## src/rtl/consmax_ctrl_if.sv

```systemverilog
// Config stream, upstream score valids and LUT/shift outputs of the ConSmax sequencer.
interface consmax_ctrl_if #(
  parameter int LUT_ADDR  = 4,
  parameter int LUT_DATA  = 16,
  parameter int CDATA_BIT = 8,
  parameter int NUM_HEAD  = 8
);
  logic                  cfg_in_valid;
  logic                  cfg_in_ready;
  logic                  cfg_in_cmd;
  logic [LUT_ADDR:0]     cfg_in_addr;
  logic [LUT_DATA-1:0]   cfg_in_data;
  logic [NUM_HEAD-1:0]   up_valid;
  logic                  up_ready;
  logic [NUM_HEAD-1:0]   idata_valid_o;
  logic                  lut_wen;
  logic [LUT_ADDR:0]     lut_waddr;
  logic [LUT_DATA-1:0]   lut_wdata;
  logic [CDATA_BIT-1:0]  cfg_consmax_shift;
  logic                  busy;
  logic                  lut_loaded;

  modport master (
    output cfg_in_valid, cfg_in_cmd, cfg_in_addr, cfg_in_data, up_valid,
    input  cfg_in_ready, up_ready, idata_valid_o, lut_wen, lut_waddr, lut_wdata,
           cfg_consmax_shift, busy, lut_loaded
  );

  modport slave (
    input  cfg_in_valid, cfg_in_cmd, cfg_in_addr, cfg_in_data, up_valid,
    output cfg_in_ready, up_ready, idata_valid_o, lut_wen, lut_waddr, lut_wdata,
           cfg_consmax_shift, busy, lut_loaded
  );
endinterface

```

## src/rtl/consmax_ctrl.sv

```systemverilog
// Stalls score traffic and drains the ConSmax pipeline before applying LUT / shift
// config beats; passes per-head valids straight through otherwise.
module consmax_ctrl #(
  parameter int LUT_ADDR  = 4,
  parameter int LUT_DATA  = 16,
  parameter int CDATA_BIT = 8,
  parameter int NUM_HEAD  = 8,
  parameter int PIPE_LAT  = 3
) (
  input  logic          clk,
  input  logic          rstn,
  consmax_ctrl_if.slave ctrl_if
);

  localparam logic [1:0] ST_IDLE  = 2'd0;
  localparam logic [1:0] ST_DRAIN = 2'd1;
  localparam logic [1:0] ST_WRITE = 2'd2;

  localparam int DCW = (PIPE_LAT > 1) ? $clog2(PIPE_LAT) : 1;
  localparam int LCW = LUT_ADDR + 2;
  localparam logic [DCW-1:0] DRAIN_INIT = DCW'(PIPE_LAT - 1);
  localparam logic [LCW-1:0] LOAD_FULL  = LCW'(2 * (1 << LUT_ADDR));

  logic [1:0]           state_q, state_d;
  logic [DCW-1:0]       drain_cnt_q, drain_cnt_d;
  logic                 lut_wen_q;
  logic [LUT_ADDR:0]    lut_waddr_q;
  logic [LUT_DATA-1:0]  lut_wdata_q;
  logic [CDATA_BIT-1:0] shift_q;
  logic [LCW-1:0]       load_cnt_q;

  logic in_idle;
  logic up_ready_w;
  logic accept;

  assign in_idle    = (state_q == ST_IDLE);
  // Config wins over data in the same IDLE cycle, so upstream is held off immediately.
  assign up_ready_w = in_idle & ~ctrl_if.cfg_in_valid;
  assign accept     = ctrl_if.cfg_in_valid & (state_q == ST_WRITE);

  always_comb begin
    state_d     = state_q;
    drain_cnt_d = drain_cnt_q;
    case (state_q)
      ST_IDLE: begin
        if (ctrl_if.cfg_in_valid) begin
          state_d     = ST_DRAIN;
          drain_cnt_d = DRAIN_INIT;
        end
      end
      ST_DRAIN: begin
        if (drain_cnt_q == '0) state_d = ST_WRITE;
        else                   drain_cnt_d = drain_cnt_q - DCW'(1);
      end
      ST_WRITE: begin
        if (!ctrl_if.cfg_in_valid) state_d = ST_IDLE;
      end
      default: state_d = ST_IDLE;
    endcase
  end

  always_ff @(posedge clk or negedge rstn) begin
    if (!rstn) begin
      state_q     <= ST_IDLE;
      drain_cnt_q <= '0;
      lut_wen_q   <= 1'b0;
      lut_waddr_q <= '0;
      lut_wdata_q <= '0;
      shift_q     <= '0;
      load_cnt_q  <= '0;
    end else begin
      state_q     <= state_d;
      drain_cnt_q <= drain_cnt_d;
      lut_wen_q   <= accept & ~ctrl_if.cfg_in_cmd;
      if (accept && !ctrl_if.cfg_in_cmd) begin
        lut_waddr_q <= ctrl_if.cfg_in_addr;
        lut_wdata_q <= ctrl_if.cfg_in_data;
      end
      if (accept && ctrl_if.cfg_in_cmd) shift_q <= ctrl_if.cfg_in_data[CDATA_BIT-1:0];
      // Counts writes, not unique addresses; saturates once both LUTs' worth has landed.
      if (lut_wen_q && (load_cnt_q != LOAD_FULL)) load_cnt_q <= load_cnt_q + LCW'(1);
    end
  end

  for (genvar gi = 0; gi < NUM_HEAD; gi++) begin : g_head
    assign ctrl_if.idata_valid_o[gi] = ctrl_if.up_valid[gi] & up_ready_w;
  end

  assign ctrl_if.up_ready          = up_ready_w;
  assign ctrl_if.cfg_in_ready      = (state_q == ST_WRITE);
  assign ctrl_if.busy              = ~in_idle;
  assign ctrl_if.lut_wen           = lut_wen_q;
  assign ctrl_if.lut_waddr         = lut_waddr_q;
  assign ctrl_if.lut_wdata         = lut_wdata_q;
  assign ctrl_if.cfg_consmax_shift = shift_q;
  assign ctrl_if.lut_loaded        = (load_cnt_q == LOAD_FULL);

endmodule
```

## src/flat_wrapper.sv

```systemverilog
// flat-port wrapper written by rule: the top's interface ports become plain ports
module consmax_ctrl_flat 
#(
  parameter int LUT_ADDR  = 4,
  parameter int LUT_DATA  = 16,
  parameter int CDATA_BIT = 8,
  parameter int NUM_HEAD  = 8,
  parameter int PIPE_LAT  = 3
)
  (clk, rstn, ctrl_if_cfg_in_valid, ctrl_if_cfg_in_cmd, ctrl_if_cfg_in_addr, ctrl_if_cfg_in_data, ctrl_if_up_valid, ctrl_if_cfg_in_ready, ctrl_if_up_ready, ctrl_if_idata_valid_o, ctrl_if_lut_wen, ctrl_if_lut_waddr, ctrl_if_lut_wdata, ctrl_if_cfg_consmax_shift, ctrl_if_busy, ctrl_if_lut_loaded);
  consmax_ctrl_if #(.LUT_ADDR(LUT_ADDR), .LUT_DATA(LUT_DATA), .CDATA_BIT(CDATA_BIT), .NUM_HEAD(NUM_HEAD)) ctrl_if_i ();
  input  logic clk;
  input  logic rstn;
  input wire logic [$bits(ctrl_if_i.cfg_in_valid)-1:0] ctrl_if_cfg_in_valid;
  input wire logic [$bits(ctrl_if_i.cfg_in_cmd)-1:0] ctrl_if_cfg_in_cmd;
  input wire logic [$bits(ctrl_if_i.cfg_in_addr)-1:0] ctrl_if_cfg_in_addr;
  input wire logic [$bits(ctrl_if_i.cfg_in_data)-1:0] ctrl_if_cfg_in_data;
  input wire logic [$bits(ctrl_if_i.up_valid)-1:0] ctrl_if_up_valid;
  output wire logic [$bits(ctrl_if_i.cfg_in_ready)-1:0] ctrl_if_cfg_in_ready;
  output wire logic [$bits(ctrl_if_i.up_ready)-1:0] ctrl_if_up_ready;
  output wire logic [$bits(ctrl_if_i.idata_valid_o)-1:0] ctrl_if_idata_valid_o;
  output wire logic [$bits(ctrl_if_i.lut_wen)-1:0] ctrl_if_lut_wen;
  output wire logic [$bits(ctrl_if_i.lut_waddr)-1:0] ctrl_if_lut_waddr;
  output wire logic [$bits(ctrl_if_i.lut_wdata)-1:0] ctrl_if_lut_wdata;
  output wire logic [$bits(ctrl_if_i.cfg_consmax_shift)-1:0] ctrl_if_cfg_consmax_shift;
  output wire logic [$bits(ctrl_if_i.busy)-1:0] ctrl_if_busy;
  output wire logic [$bits(ctrl_if_i.lut_loaded)-1:0] ctrl_if_lut_loaded;
  assign ctrl_if_i.cfg_in_valid = ctrl_if_cfg_in_valid;
  assign ctrl_if_i.cfg_in_cmd = ctrl_if_cfg_in_cmd;
  assign ctrl_if_i.cfg_in_addr = ctrl_if_cfg_in_addr;
  assign ctrl_if_i.cfg_in_data = ctrl_if_cfg_in_data;
  assign ctrl_if_i.up_valid = ctrl_if_up_valid;
  assign ctrl_if_cfg_in_ready = ctrl_if_i.cfg_in_ready;
  assign ctrl_if_up_ready = ctrl_if_i.up_ready;
  assign ctrl_if_idata_valid_o = ctrl_if_i.idata_valid_o;
  assign ctrl_if_lut_wen = ctrl_if_i.lut_wen;
  assign ctrl_if_lut_waddr = ctrl_if_i.lut_waddr;
  assign ctrl_if_lut_wdata = ctrl_if_i.lut_wdata;
  assign ctrl_if_cfg_consmax_shift = ctrl_if_i.cfg_consmax_shift;
  assign ctrl_if_busy = ctrl_if_i.busy;
  assign ctrl_if_lut_loaded = ctrl_if_i.lut_loaded;
  consmax_ctrl #(.LUT_ADDR(LUT_ADDR), .LUT_DATA(LUT_DATA), .CDATA_BIT(CDATA_BIT), .NUM_HEAD(NUM_HEAD), .PIPE_LAT(PIPE_LAT)) u_core (.clk(clk), .rstn(rstn), .ctrl_if(ctrl_if_i));
endmodule
```

## config.mk

```make
export PLATFORM = asap7
export DESIGN_NAME = consmax_ctrl_flat
export DESIGN_NICKNAME = d
export VERILOG_FILES = /design/src/rtl/consmax_ctrl_if.sv /design/src/rtl/consmax_ctrl.sv /design/src/flat_wrapper.sv
export SDC_FILE = /design/constraint.sdc
export NUM_CORES = 1
export LEC_CHECK = 0
export BUFFER_PORTS_ARGS = -buffer_cell BUFx2_ASAP7_75t_R
export CAP_MARGIN = 25
export CORE_UTILIZATION = 46
export CORNER = BC
export DETAILED_ROUTE_END_ITERATION = 6
export PLACE_DENSITY = 0.75
export SYNTH_ARGS = -nofsm -noshare
export SYNTH_HDL_FRONTEND = slang
export SYNTH_SLANG_ARGS = --single-unit
```

## constraint.sdc

```tcl
# times in ps, capacitances in fF
create_clock -name clk -period 130 [get_ports clk]
set_input_delay 13 -clock clk [delete_from_list [all_inputs] [get_ports clk]]
set_output_delay 13 -clock clk [all_outputs]
set_load 10 [all_outputs]
```

==> summary.txt, run 1 <==
Status
  – Status: finished, violations left
  – Failing checks: setup timing

Yosys
  – Adder-cell share of the synthesized area: 0%
  – Commonest cells in the synthesized netlist: DFFASRHQNx1 (40), INVx1 (35), AND5x1 (28), AO21x1 (18), AO21x2 (13)
  – Post-synth ARST share: 100%
  – Synth Cell Area: 28.9 um^2
  – Main combinational cell family by area after synthesis: simple AND/OR/NAND/NOR gates
  – Most common cell in the netlist: DFFASRHQNx1
  – Commonest register cell after synthesis: DFFASRHQNx1
  – Register area share after synthesis: 52.6%
  – Synth warnings: 1
  – Seq cells post-synth: 40
  – Syn Inst Count: 190
  – Post-synthesis xor/xnor area fraction: 2.22%
  – Syn_area_per_cell: 0.152 um^2
  – Dominant cell type by area after synthesis: DFFASRHQNx1
  – Synth top area cells: DFFASRHQNx1 (53%), AND5x1 (11%), AO21x1 (5.5%)
  – Compound-gate portion of the synthesized area: 12.9%
  – Synth top area share: 52.6%
  – Distinct cells, synth: 28
  – Simple-Gate Fraction of Synth Area: 20.0%

Worst setup path
  – CP Capture Type: primary output
  – Kind of critical path: register to primary output
  – Worst-path maximum fanout: 5
  – Type of origin of the critical path: register
  – WP data required: 117 ps
  – CP Data Arrival Time: 170 ps

Clock tree
  – Clock-pin slew on the worst setup and hold paths: 27 ps
  – Clk root buf: BUFx2
  – CTS sink count: 40
  – H-tree depth: 2
  – CTS buffer count: 5
  – CTS tree: done
  – Skew-Pair Late Insertion Delay: 39 ps
  – CTS Buffer Depth: 2

Global route
  – Total gr overflow: 0
  – First-pass GRT wire length: 1110 um
  – Largest net degree at the start of global routing: 30
  – Vias in the first global route: 2514
  – GRT Total Usage: 8.78%

Detailed routing
  – Final ANT Viol Nets: 0
  – Per-cell routed wire length: 1.75 um
  – Vias per std cell: 6.03
  – First-pass DRT Iterations: 4
  – Vias: 2474
  – Routed WL: 719 um
  – DRT iter0 DRCs: 40
  – Drt drc: 0

Floorplanning
  – Die span in y: 9.92 um
  – Die area: 98.4 um^2
  – Cell Rows: 29
  – # IOs: 75
  – Starting Density: 46.7%
  – Die width: 9.92 um
  – Core area: 61.7 um^2

Cells and area
  – Area of the multi-input gates: 12.4 um^2
  – Nets: 384
  – Diodes inserted: 0
  – Fillers: 268
  – Seq. cell area: 15.2 um^2
  – Area Growth Syn to Fin: 66.9%
  – Cell area after layout: 48.1 um^2
  – Layout cell share with drive strength beyond 1: 58.2%

Power and ir drop
  – Peak supply drop: 0.0147 V
  – Tot Pwr: 3.22 mW
  – Power per standard cell area: 66800 nW/um^2
  – P_leak: 27.9 nW

Placement
  – Placed Area: 40.4 um^2
  – Routability cong.: 0.576
  – IO Port Bufs: 74
  – Dpl hpwl: 486 um

Timing
  – RSZ-0062 raised after global routing: yes
  – Fin. max-slew vios: 0
  – Final Cycle Share: 141%
  – Setup TNS: -1551 ps
  – Tightest Pin Transition: 51.2 ps
  – Final hold violation count: 0
  – Setup violations, final: 51
  – Max Freq: 5.46 GHz
  – Slew headroom: 84.0%
  – Setup slack after layout: -53.1 ps
  – Clk_skew: 3.00 ps
  – Tmin final: 183 ps

Job
  – Max-Cap Viols: 0

Hold path
  – HP Class: primary input to register
-- metal layers --
| metal | GRT usage, % | wire length [um] | up-vias |
|---|---|---|---|
| M4 | 5.05 | 91 | 38 |
| M7 | 0 | 0 | - |
| M1 | - | - | 938 |
| M2 | 15.7 | 202 | 1317 |
| M6 | 0 | 0 | 0 |
| M3 | 19.6 | 400 | 181 |
| M5 | 2.37 | 24 | 0 |
-- metrics by stage --
step | setup WS [ps] | instances | utilization [%] | hold WS (ps)
5_1_grt | -60.1 | 410 | 78.0 | 1.02
4_1_cts | -52.7 | 402 | 73.9 | 0.236
6_report | -53.1 | 410 | 78.0 | 3.46
3_5_place_dp | -24.4 | 370 | 65.5 | 20.3
2_1_floorplan | -41.5 | 229 | - | -3.90
3_3_place_gp | -20.8 | 370 | 65.5 | 20.0
-- power by group --
part | switching, mW | internal, mW | total, mW | leakage (nW)
registers | 0.101 | 0.694 | 0.795 | 4.43
logic | 1.23 | 0.925 | 2.15 | 22.9
clock network | 0.152 | 0.118 | 0.270 | 0.538
-- cell usage in the layout, fill, tap and decap left out, drive strengths merged --
master,netlist,routed
AO21,31,31
XOR2,3,3
XNOR2,1,1
AOI211,1,1
OR4,2,2
OR5,2,2
AND4,2,2
INV,38,39
TIEHI,1,40
DFFASRHQN,40,40
OAI21,2,2
AND2,11,11
OR2,1,1
OA21,4,4
BUF,15,136
AND5,28,28
OR3,2,2
NOR2,2,3
AND3,1,1
NAND2,3,3
-- kinds of logic after synthesis --
family,after synthesis
AO/OA/AOI/OAI,38
flip-flops,40
other,1
AND/OR/NAND/NOR,54
XOR/XNOR,4
buffers and inverters,53
-- worst paths after layout --
path,start,endpoint,slack (ps),depth (start not counted)
setup / recovery,u_core.state_q[1],ctrl_if_idata_valid_o[7],-53,5
hold / removal,ctrl_if_cfg_in_data[9],u_core.ctrl_if.lut_wdata[9],3,3
setup reg to reg,u_core.state_q[1],u_core.ctrl_if.lut_wdata[8],-32,5
hold reg to reg,u_core.drain_cnt_q[0],u_core.drain_cnt_q[0],46,1
max in group asynchronous,rstn,u_core.load_cnt_q[2],100,4
min in group asynchronous,rstn,u_core.ctrl_if.lut_waddr[0],5,4
-- state kept, by name, summed over array words and instances (netlist names) --
register                          cells
u_core.drain_cnt_q                    2
u_core.ctrl_if.lut_waddr              5
u_core.load_cnt_q                     6
u_core.state_q                        2
u_core.ctrl_if.cfg_consmax_shift      8
u_core.ctrl_if.lut_wdata             16
u_core.ctrl_if.lut_wen                1
-- worst max-delay path, stage by stage (launching register included) --
cell and delay [ps]:
DFFASRHQNx1 46, BUFx6f 18, NAND2x2 15, NOR2x2 17
AND2x4 19, BUFx12f 14
-- area by class of cell --
class	instances	share of cell area, %
timing repair buffer	129	30.0
sequential	40	31.5
tap	58	3.51
clock buffer	7	1.39
clock inverter	1	0.151
tie	40	3.63
inverter	38	4.15
multi-input combinational	97	25.7
-- timing repair --
action,4_1_cts,5_1_grt
setup buffers,9,4
resized for setup,85,70
pin swaps,8,4
endpoints found under the setup margin,77,81
cloned,3,0
hold buffers,13,5
hold endpoints to repair,28,6
Power figures use the tool's default switching activity.
==> inputs of run 2 (changes only) <==
--- a/config.mk
+++ b/config.mk
@@ -11,6 +11,7 @@
 export CORNER = BC
 export DETAILED_ROUTE_END_ITERATION = 6
 export PLACE_DENSITY = 0.75
+export RECOVER_POWER = 25
 export SYNTH_ARGS = -nofsm -noshare
 export SYNTH_HDL_FRONTEND = slang
 export SYNTH_SLANG_ARGS = --single-unit
==> run 2 against run 1 <==
Effect of this change: the run still ends with setup timing unresolved; fmax is the same; sequential cell count did not move; critical path depth did not move; critical path type unchanged; critical endpoint unchanged; largest power group unchanged.
==> summary.txt, run 2 (same netlist as run 1, synthesis figures left out) <==
Status
  – Status: finished, violations left
  – Failing checks: setup timing

Detailed routing
  – First-pass DRT Iterations: 4 (unchanged)
  – Final ANT Viol Nets: 0 (unchanged)
  – Vias: 2474 (unchanged)
  – Routed WL: 719 um (unchanged)
  – M4 wire length: 91 um (unchanged)
  – DRT iter0 DRCs: 40 (unchanged)
  – WL M3: 400 um (unchanged)
  – Per-cell routed wire length: 1.75 um (unchanged)
  – Drt drc: 0 (unchanged)
  – Vias per std cell: 6.03 (unchanged)
  – WL M2: 202 um (unchanged)

Timing
  – Tightest Pin Transition: 73.2 ps (+22.0 ps)
  – Final hold violation count: 0 (unchanged)
  – Hold slack: 3.46 ps (unchanged)
  – Clk_skew: 3.00 ps (unchanged)
  – Fin. max-slew vios: 0 (unchanged)
  – RSZ-0062 raised after global routing: yes
  – Slew headroom: 77.1% (-6.9 points)
  – Setup violations, final: 51 (unchanged)
  – Max Freq: 5.46 GHz (unchanged)
  – Tmin final: 183 ps (unchanged)
  – Final Cycle Share: 141% (unchanged)
  – Setup slack after layout: -53.1 ps (unchanged)

Power and ir drop
  – Switching share of power: 46.0% (about the same)
  – Peak supply drop: 0.0147 V (about the same)
  – Internal Dissipation: 1.74 mW (about the same)
  – Clock network power share: 8.4% (about the same)
  – Logic pwr share: 66.9% (about the same)
  – Tot Pwr: 3.22 mW (about the same)
  – Seq pwr share: 24.7% (about the same)
  – P_leak: 27.8 nW (-0.31%)
  – Power per standard cell area: 66900 nW/um^2 (+0.12%)
  – NetSw: 1.48 mW (about the same)

Worst setup path
  – CP Capture Type: primary output
  – CP Data Arrival Time: 170 ps (about the same)
  – Critical-path top delay cell: DFFASRHQNx1
  – Largest delay share family, worst path: simple AND/OR/NAND/NOR gates
  – Worst path cell trace: BUFx6f, NAND2x2, NOR2x2, AND2x4, BUFx12f
  – WP data required: 117 ps (about the same)
  – Kind of critical path: register to primary output
  – CP Buf/Inv Count: 2 (unchanged)
  – Max incr delay on CP: 46 ps (about the same)
  – Worst-path maximum fanout: 5 (unchanged)
  – Type of origin of the critical path: register

Floorplanning
  – Die width: 9.92 um (unchanged)
  – Die span in y: 9.92 um (unchanged)
  – Core area: 61.7 um^2 (unchanged)
  – Cell Rows: 29 (unchanged)
  – Starting Density: 46.7% (unchanged)
  – # IOs: 75 (unchanged)
  – Die area: 98.4 um^2 (unchanged)

Hold path
  – HP Class: primary input to register

Global route
  – First-pass GRT wire length: 1110 um (unchanged)
  – Total gr overflow: 0 (unchanged)
  – Largest net degree at the start of global routing: 30 (unchanged)
  – Vias in the first global route: 2514 (unchanged)
  – GRT Total Usage: 8.78% (unchanged)

Cells and area
  – Cell area after layout: 48.1 um^2 (-0.15%)
  – Nets: 384 (unchanged)
  – Most common cell after layout, fill and taps aside: BUFx2
  – Max reg flops: 16 (unchanged)
  – Area Growth Syn to Fin: 66.6%
  – Layout cell share with drive strength beyond 1: 58.2% (unchanged)
  – Commonest cells after routing, fill and taps aside: BUFx2 (58), BUFx6f (40), DFFASRHQNx1 (40), TIEHIx1 (40), BUFx3 (26)
  – Fillers: 269 (+0.37%)
  – Diodes inserted: 0 (unchanged)

Job
  – Max-Cap Viols: 0 (unchanged)

Placement
  – Dpl hpwl: 486 um (unchanged)
  – Routability cong.: 0.576 (unchanged)
  – IO Port Bufs: 74 (unchanged)
  – Setup WS pre-CTS: -24.4 ps (unchanged)
  – Placed Area: 40.4 um^2 (unchanged)

Clock tree
  – Clk root buf: BUFx2
  – CTS Buffer Depth: 2 (unchanged)
  – CTS buffer count: 5 (unchanged)
  – CTS sink count: 40 (unchanged)
  – CTS tree: done
  – Clock-pin slew on the worst setup and hold paths: 27 ps (about the same)
  – H-tree depth: 2 (unchanged)
  – Skew-Pair Late Insertion Delay: 39 ps (about the same)
[run 2: per-layer routing]
metal,part of all wire (%),GRT usage (%),vias to the layer above
M1,-,-,938
M2,28,15.7,1317
M3,56,19.6,181
M4,13,5.05,38
M5,3.3,2.37,0
M6,0,0,0
M7,0,0,-
[run 2: repair_timing]
| action | in CTS | in global routing |
|---|---|---|
| endpoints found under the setup margin | 77 | 81 |
| pin swaps | 8 | 4 |
| hold buffers | 13 | 5 |
| setup buffers | 9 | 4 |
| resized for setup | 85 | 70 |
| cloned | 3 | 0 |
| hold endpoints to repair | 28 | 6 |
[run 2: worst paths after layout]
kind	from	to	slack (ps)	cells past startpoint
worst max register to register	u_core.state_q[1]	u_core.ctrl_if.lut_wdata[8]	-32	5
worst max-delay path	u_core.state_q[1]	ctrl_if_idata_valid_o[7]	-53	5
min in group asynchronous	rstn	u_core.ctrl_if.lut_wdata[14]	14	4
max in group asynchronous	rstn	u_core.ctrl_if.lut_waddr[3]	92	4
worst min-delay path	ctrl_if_cfg_in_data[9]	u_core.ctrl_if.lut_wdata[9]	3	3
worst min register to register	u_core.drain_cnt_q[0]	u_core.drain_cnt_q[0]	46	1
[run 2: metrics by stage]
| stage | TNS [ps] | std cells | utilization [%] |
|---|---|---|---|
| after floorplan | -795 | 229 | - |
| after global placement | -581 | 370 | 65.5 |
| after detailed placement | -669 | 370 | 65.5 |
| after CTS | -1548 | 402 | 73.9 |
| after global routing | -1769 | 410 | 77.9 |
| final | -1551 | 410 | 77.9 |
[run 2: final cells by class]
class	count	area, um^2	share of cell area, %
flip-flops and latches	40	15.2	31.5
repair buffers	129	14.3	29.8
multi-input cells	97	12.4	25.8
inverters	38	2.00	4.16
tie cells	40	1.75	3.64
well taps	58	1.69	3.52
clock buffers	7	0.671	1.40
clock inverters	1	0.0729	0.152
[run 2: worst min-delay path, delay by kind of cell]
family / cells / cell delay, ps
buf+inv: 1 / 11
simple gates: 1 / 20
compound gates: 1 / 13
[run 2: power groups by stage]
stage          Sequential, mW  Combinational, mW  Clock [mW]
6_report                0.795               2.15       0.270
3_5_place_dp            0.800               1.67           0
5_1_grt                 0.804               2.20       0.286
2_1_floorplan           0.796               1.33           0
4_1_cts                 0.775               1.93       0.273
3_3_place_gp            0.795               1.66           0
==> inputs of run 3 (changes only) <==
--- a/config.mk
+++ b/config.mk
@@ -12,6 +12,7 @@
 export DETAILED_ROUTE_END_ITERATION = 6
 export PLACE_DENSITY = 0.75
 export RECOVER_POWER = 25
+export REMOVE_ABC_BUFFERS = 1
 export SYNTH_ARGS = -nofsm -noshare
 export SYNTH_HDL_FRONTEND = slang
 export SYNTH_SLANG_ARGS = --single-unit
==> run 3 against run 2 <==
Effect of this change: the flow still finishes with violations (setup timing); worst setup slack improved by 3.8 ps; combinational power barely moved; cell count increased by 1.5%; critical endpoint is now ctrl_if_cfg_in_ready.
==> summary.txt, run 3 (same netlist as run 1, synthesis figures left out) <==
Cells and area
  – Layout cell share with drive strength beyond 1: 55.6% (-2.7 points)
  – Area Growth Syn to Fin: 61.7%
  – Most common cell after layout, fill and taps aside: BUFx2
  – Area of the multi-input gates: 10.9 um^2 (-12%)
  – Fillers: 272 (+1.1%)
  – Commonest cells after routing, fill and taps aside: BUFx2 (60), BUFx6f (47), DFFASRHQNx1 (40), TIEHIx1 (40)
  – Diodes inserted: 0 (unchanged)
  – Seq. cell area: 15.2 um^2 (unchanged)
  – Nets: 390 (+1.6%)
  – Max reg flops: 16 (unchanged)

Detailed routing
  – Vias: 2590 (+4.7%)
  – Vias per std cell: 6.23 (+3.2%)
  – Drt drc: 0 (unchanged)
  – Final ANT Viol Nets: 0 (unchanged)
  – WL M3: 403 um (+0.75%)
  – WL M2: 219 um (+8.4%)
  – M4 wire length: 90 um (-1.1%)
  – DRT iter0 DRCs: 38 (-5.0%)
  – Per-cell routed wire length: 1.80 um (+2.7%)
  – Routed WL: 749 um (+4.2%)
  – First-pass DRT Iterations: 4 (unchanged)

Floorplanning
  – Core area: 61.7 um^2 (unchanged)
  – Die width: 9.92 um (unchanged)
  – # IOs: 75 (unchanged)
  – Cell Rows: 29 (unchanged)
  – Die span in y: 9.92 um (unchanged)
  – Starting Density: 46.7% (unchanged)
  – Die area: 98.4 um^2 (unchanged)

Timing
  – RSZ-0062 raised after global routing: yes
  – Tightest Pin Transition: 89.8 ps (+16.6 ps)
  – Hold slack: 0.939 ps (-2.52 ps)
  – Slew headroom: 71.9% (-5.2 points)
  – Max Freq: 5.58 GHz (+2.1%)
  – Setup TNS: -1814 ps (-263 ps)
  – Setup violations, final: 50 (-2.0%)
  – Final Cycle Share: 138% (-2.9 points)
  – Setup slack after layout: -49.3 ps (+3.75 ps)
  – Clk_skew: 3.10 ps (+0.104 ps)
  – Fin. max-slew vios: 0 (unchanged)
  – Tmin final: 179 ps (-3.75 ps)
  – Final hold violation count: 0 (unchanged)

Clock tree
  – H-tree depth: 2 (unchanged)
  – Skew-Pair Late Insertion Delay: 39 ps (about the same)
  – Clock-pin slew on the worst setup and hold paths: 27 ps (about the same)
  – CTS Buffer Depth: 2 (unchanged)
  – CTS sink count: 40 (unchanged)
  – Clk root buf: BUFx2
  – CTS tree: done
  – CTS buffer count: 5 (unchanged)

Status
  – Failing checks: setup timing
  – Status: finished, violations left

Hold path
  – HP Class: primary input to register
  – WHS Path Cells: 3 (unchanged)

Global route
  – GRT Total Usage: 8.73% (-0.049 points)
  – Largest net degree at the start of global routing: 29 (-3.3%)
  – Total gr overflow: 0 (unchanged)
  – First-pass GRT wire length: 1090 um (-2.2%)
  – Vias in the first global route: 2381 (-5.3%)

Worst setup path
  – Worst-path maximum fanout: 3 (-2)
  – CP Capture Type: primary output
  – Kind of critical path: register to primary output
  – WP data required: 117 ps (about the same)
  – CP Data Arrival Time: 166 ps (-4 ps)
  – Worst R2R Path Depth: 6 (+1)
  – Type of origin of the critical path: register

Placement
  – Dpl hpwl: 473 um (-2.6%)
  – Setup WS pre-CTS: -18.9 ps (+5.52 ps)
  – Routability cong.: 0.544 (-5.5%)
  – IO Port Bufs: 74 (unchanged)

Power and ir drop
  – Switching share of power: 46.1% (+0.12 points)
  – Tot Pwr: 3.18 mW (-1.2%)
  – Clock network power share: 8.0% (-0.4 points)
  – Power per standard cell area: 68100 nW/um^2 (+1.8%)
  – P_leak: 27.0 nW (-3.0%)
  – Logic pwr share: 67.1% (+0.2 points)
  – Internal Dissipation: 1.71 mW (-1.4%)
  – NetSw: 1.47 mW (-0.90%)
  – Peak supply drop: 0.0154 V (+4.6%)
  – Seq pwr share: 24.9% (+0.2 points)

Job
  – Max-Cap Viols: 0 (unchanged)
run 3: changes by cell type in the layout (fill, tap and decap cells not counted), sizes merged:
cell and change:
INV +1, BUF +5
run 3: power groups by stage:
stage,combinational [mW],sequential (mW),clock [mW]
2_1_floorplan,1.15,0.840,0
3_3_place_gp,1.58,0.796,0
3_5_place_dp,1.59,0.798,0
4_1_cts,1.88,0.777,0.253
5_1_grt,2.19,0.801,0.263
6_report,2.13,0.791,0.253
run 3: repair_timing:
action / 4_1_cts / 5_1_grt
hold buffers: 15 / 5
gates resized for setup: 90 / 75
gates cloned: 4 / 0
endpoints found under the hold margin: 26 / 5
setup buffers: 12 / 4
pin swaps: 12 / 5
setup endpoints to repair: 76 / 80
run 3: area by class of cell:
class,count,share of cell area (%)
multi-input combinational,97,23.4
tap,58,3.62
inverter,38,4.28
clock buffer,8,1.47
sequential,40,32.5
tie,40,3.75
timing repair inverter,2,0.469
timing repair buffer,133,30.5
run 3: worst max-delay path: stages, from the launching register on:
cell	delay, ps
DFFASRHQNx1	55
BUFx3	21
BUFx6f	15
INVx8	5
AND2x4	15
BUFx12f	14
run 3: path summary, 6_finish.rpt:
path	from	to	slack [ps]
worst max-delay path	u_core.state_q[1]	ctrl_if_cfg_in_ready	-49
worst min-delay path	ctrl_if_cfg_in_data[9]	u_core.ctrl_if.lut_wdata[9]	0.9
worst max register to register	u_core.state_q[1]	u_core.ctrl_if.cfg_consmax_shift[2]	-43
worst min register to register	u_core.drain_cnt_q[0]	u_core.drain_cnt_q[0]	45
max in group asynchronous	rstn	u_core.load_cnt_q[4]	88
min in group asynchronous	rstn	u_core.ctrl_if.lut_wdata[8]	8
run 3: stage by stage:
step | instance area (um^2) | util, % | cells
final | 46.7 | 75.6 | 416
after global routing | 46.7 | 75.6 | 416
after CTS | 43.8 | 70.9 | 407
after detailed placement | 38.2 | 61.9 | 368
after global placement | 38.2 | 61.9 | 368
after floorplan | 28.8 | - | 214
run 3: per-layer routing:
layer | global-route usage [%] | vias to the layer above
M1 | - | 950
M2 | 16.7 | 1369
M6 | 0 | 0
M3 | 19.2 | 215
M5 | 3.41 | 4
M4 | 3.18 | 52
M7 | 0 | -
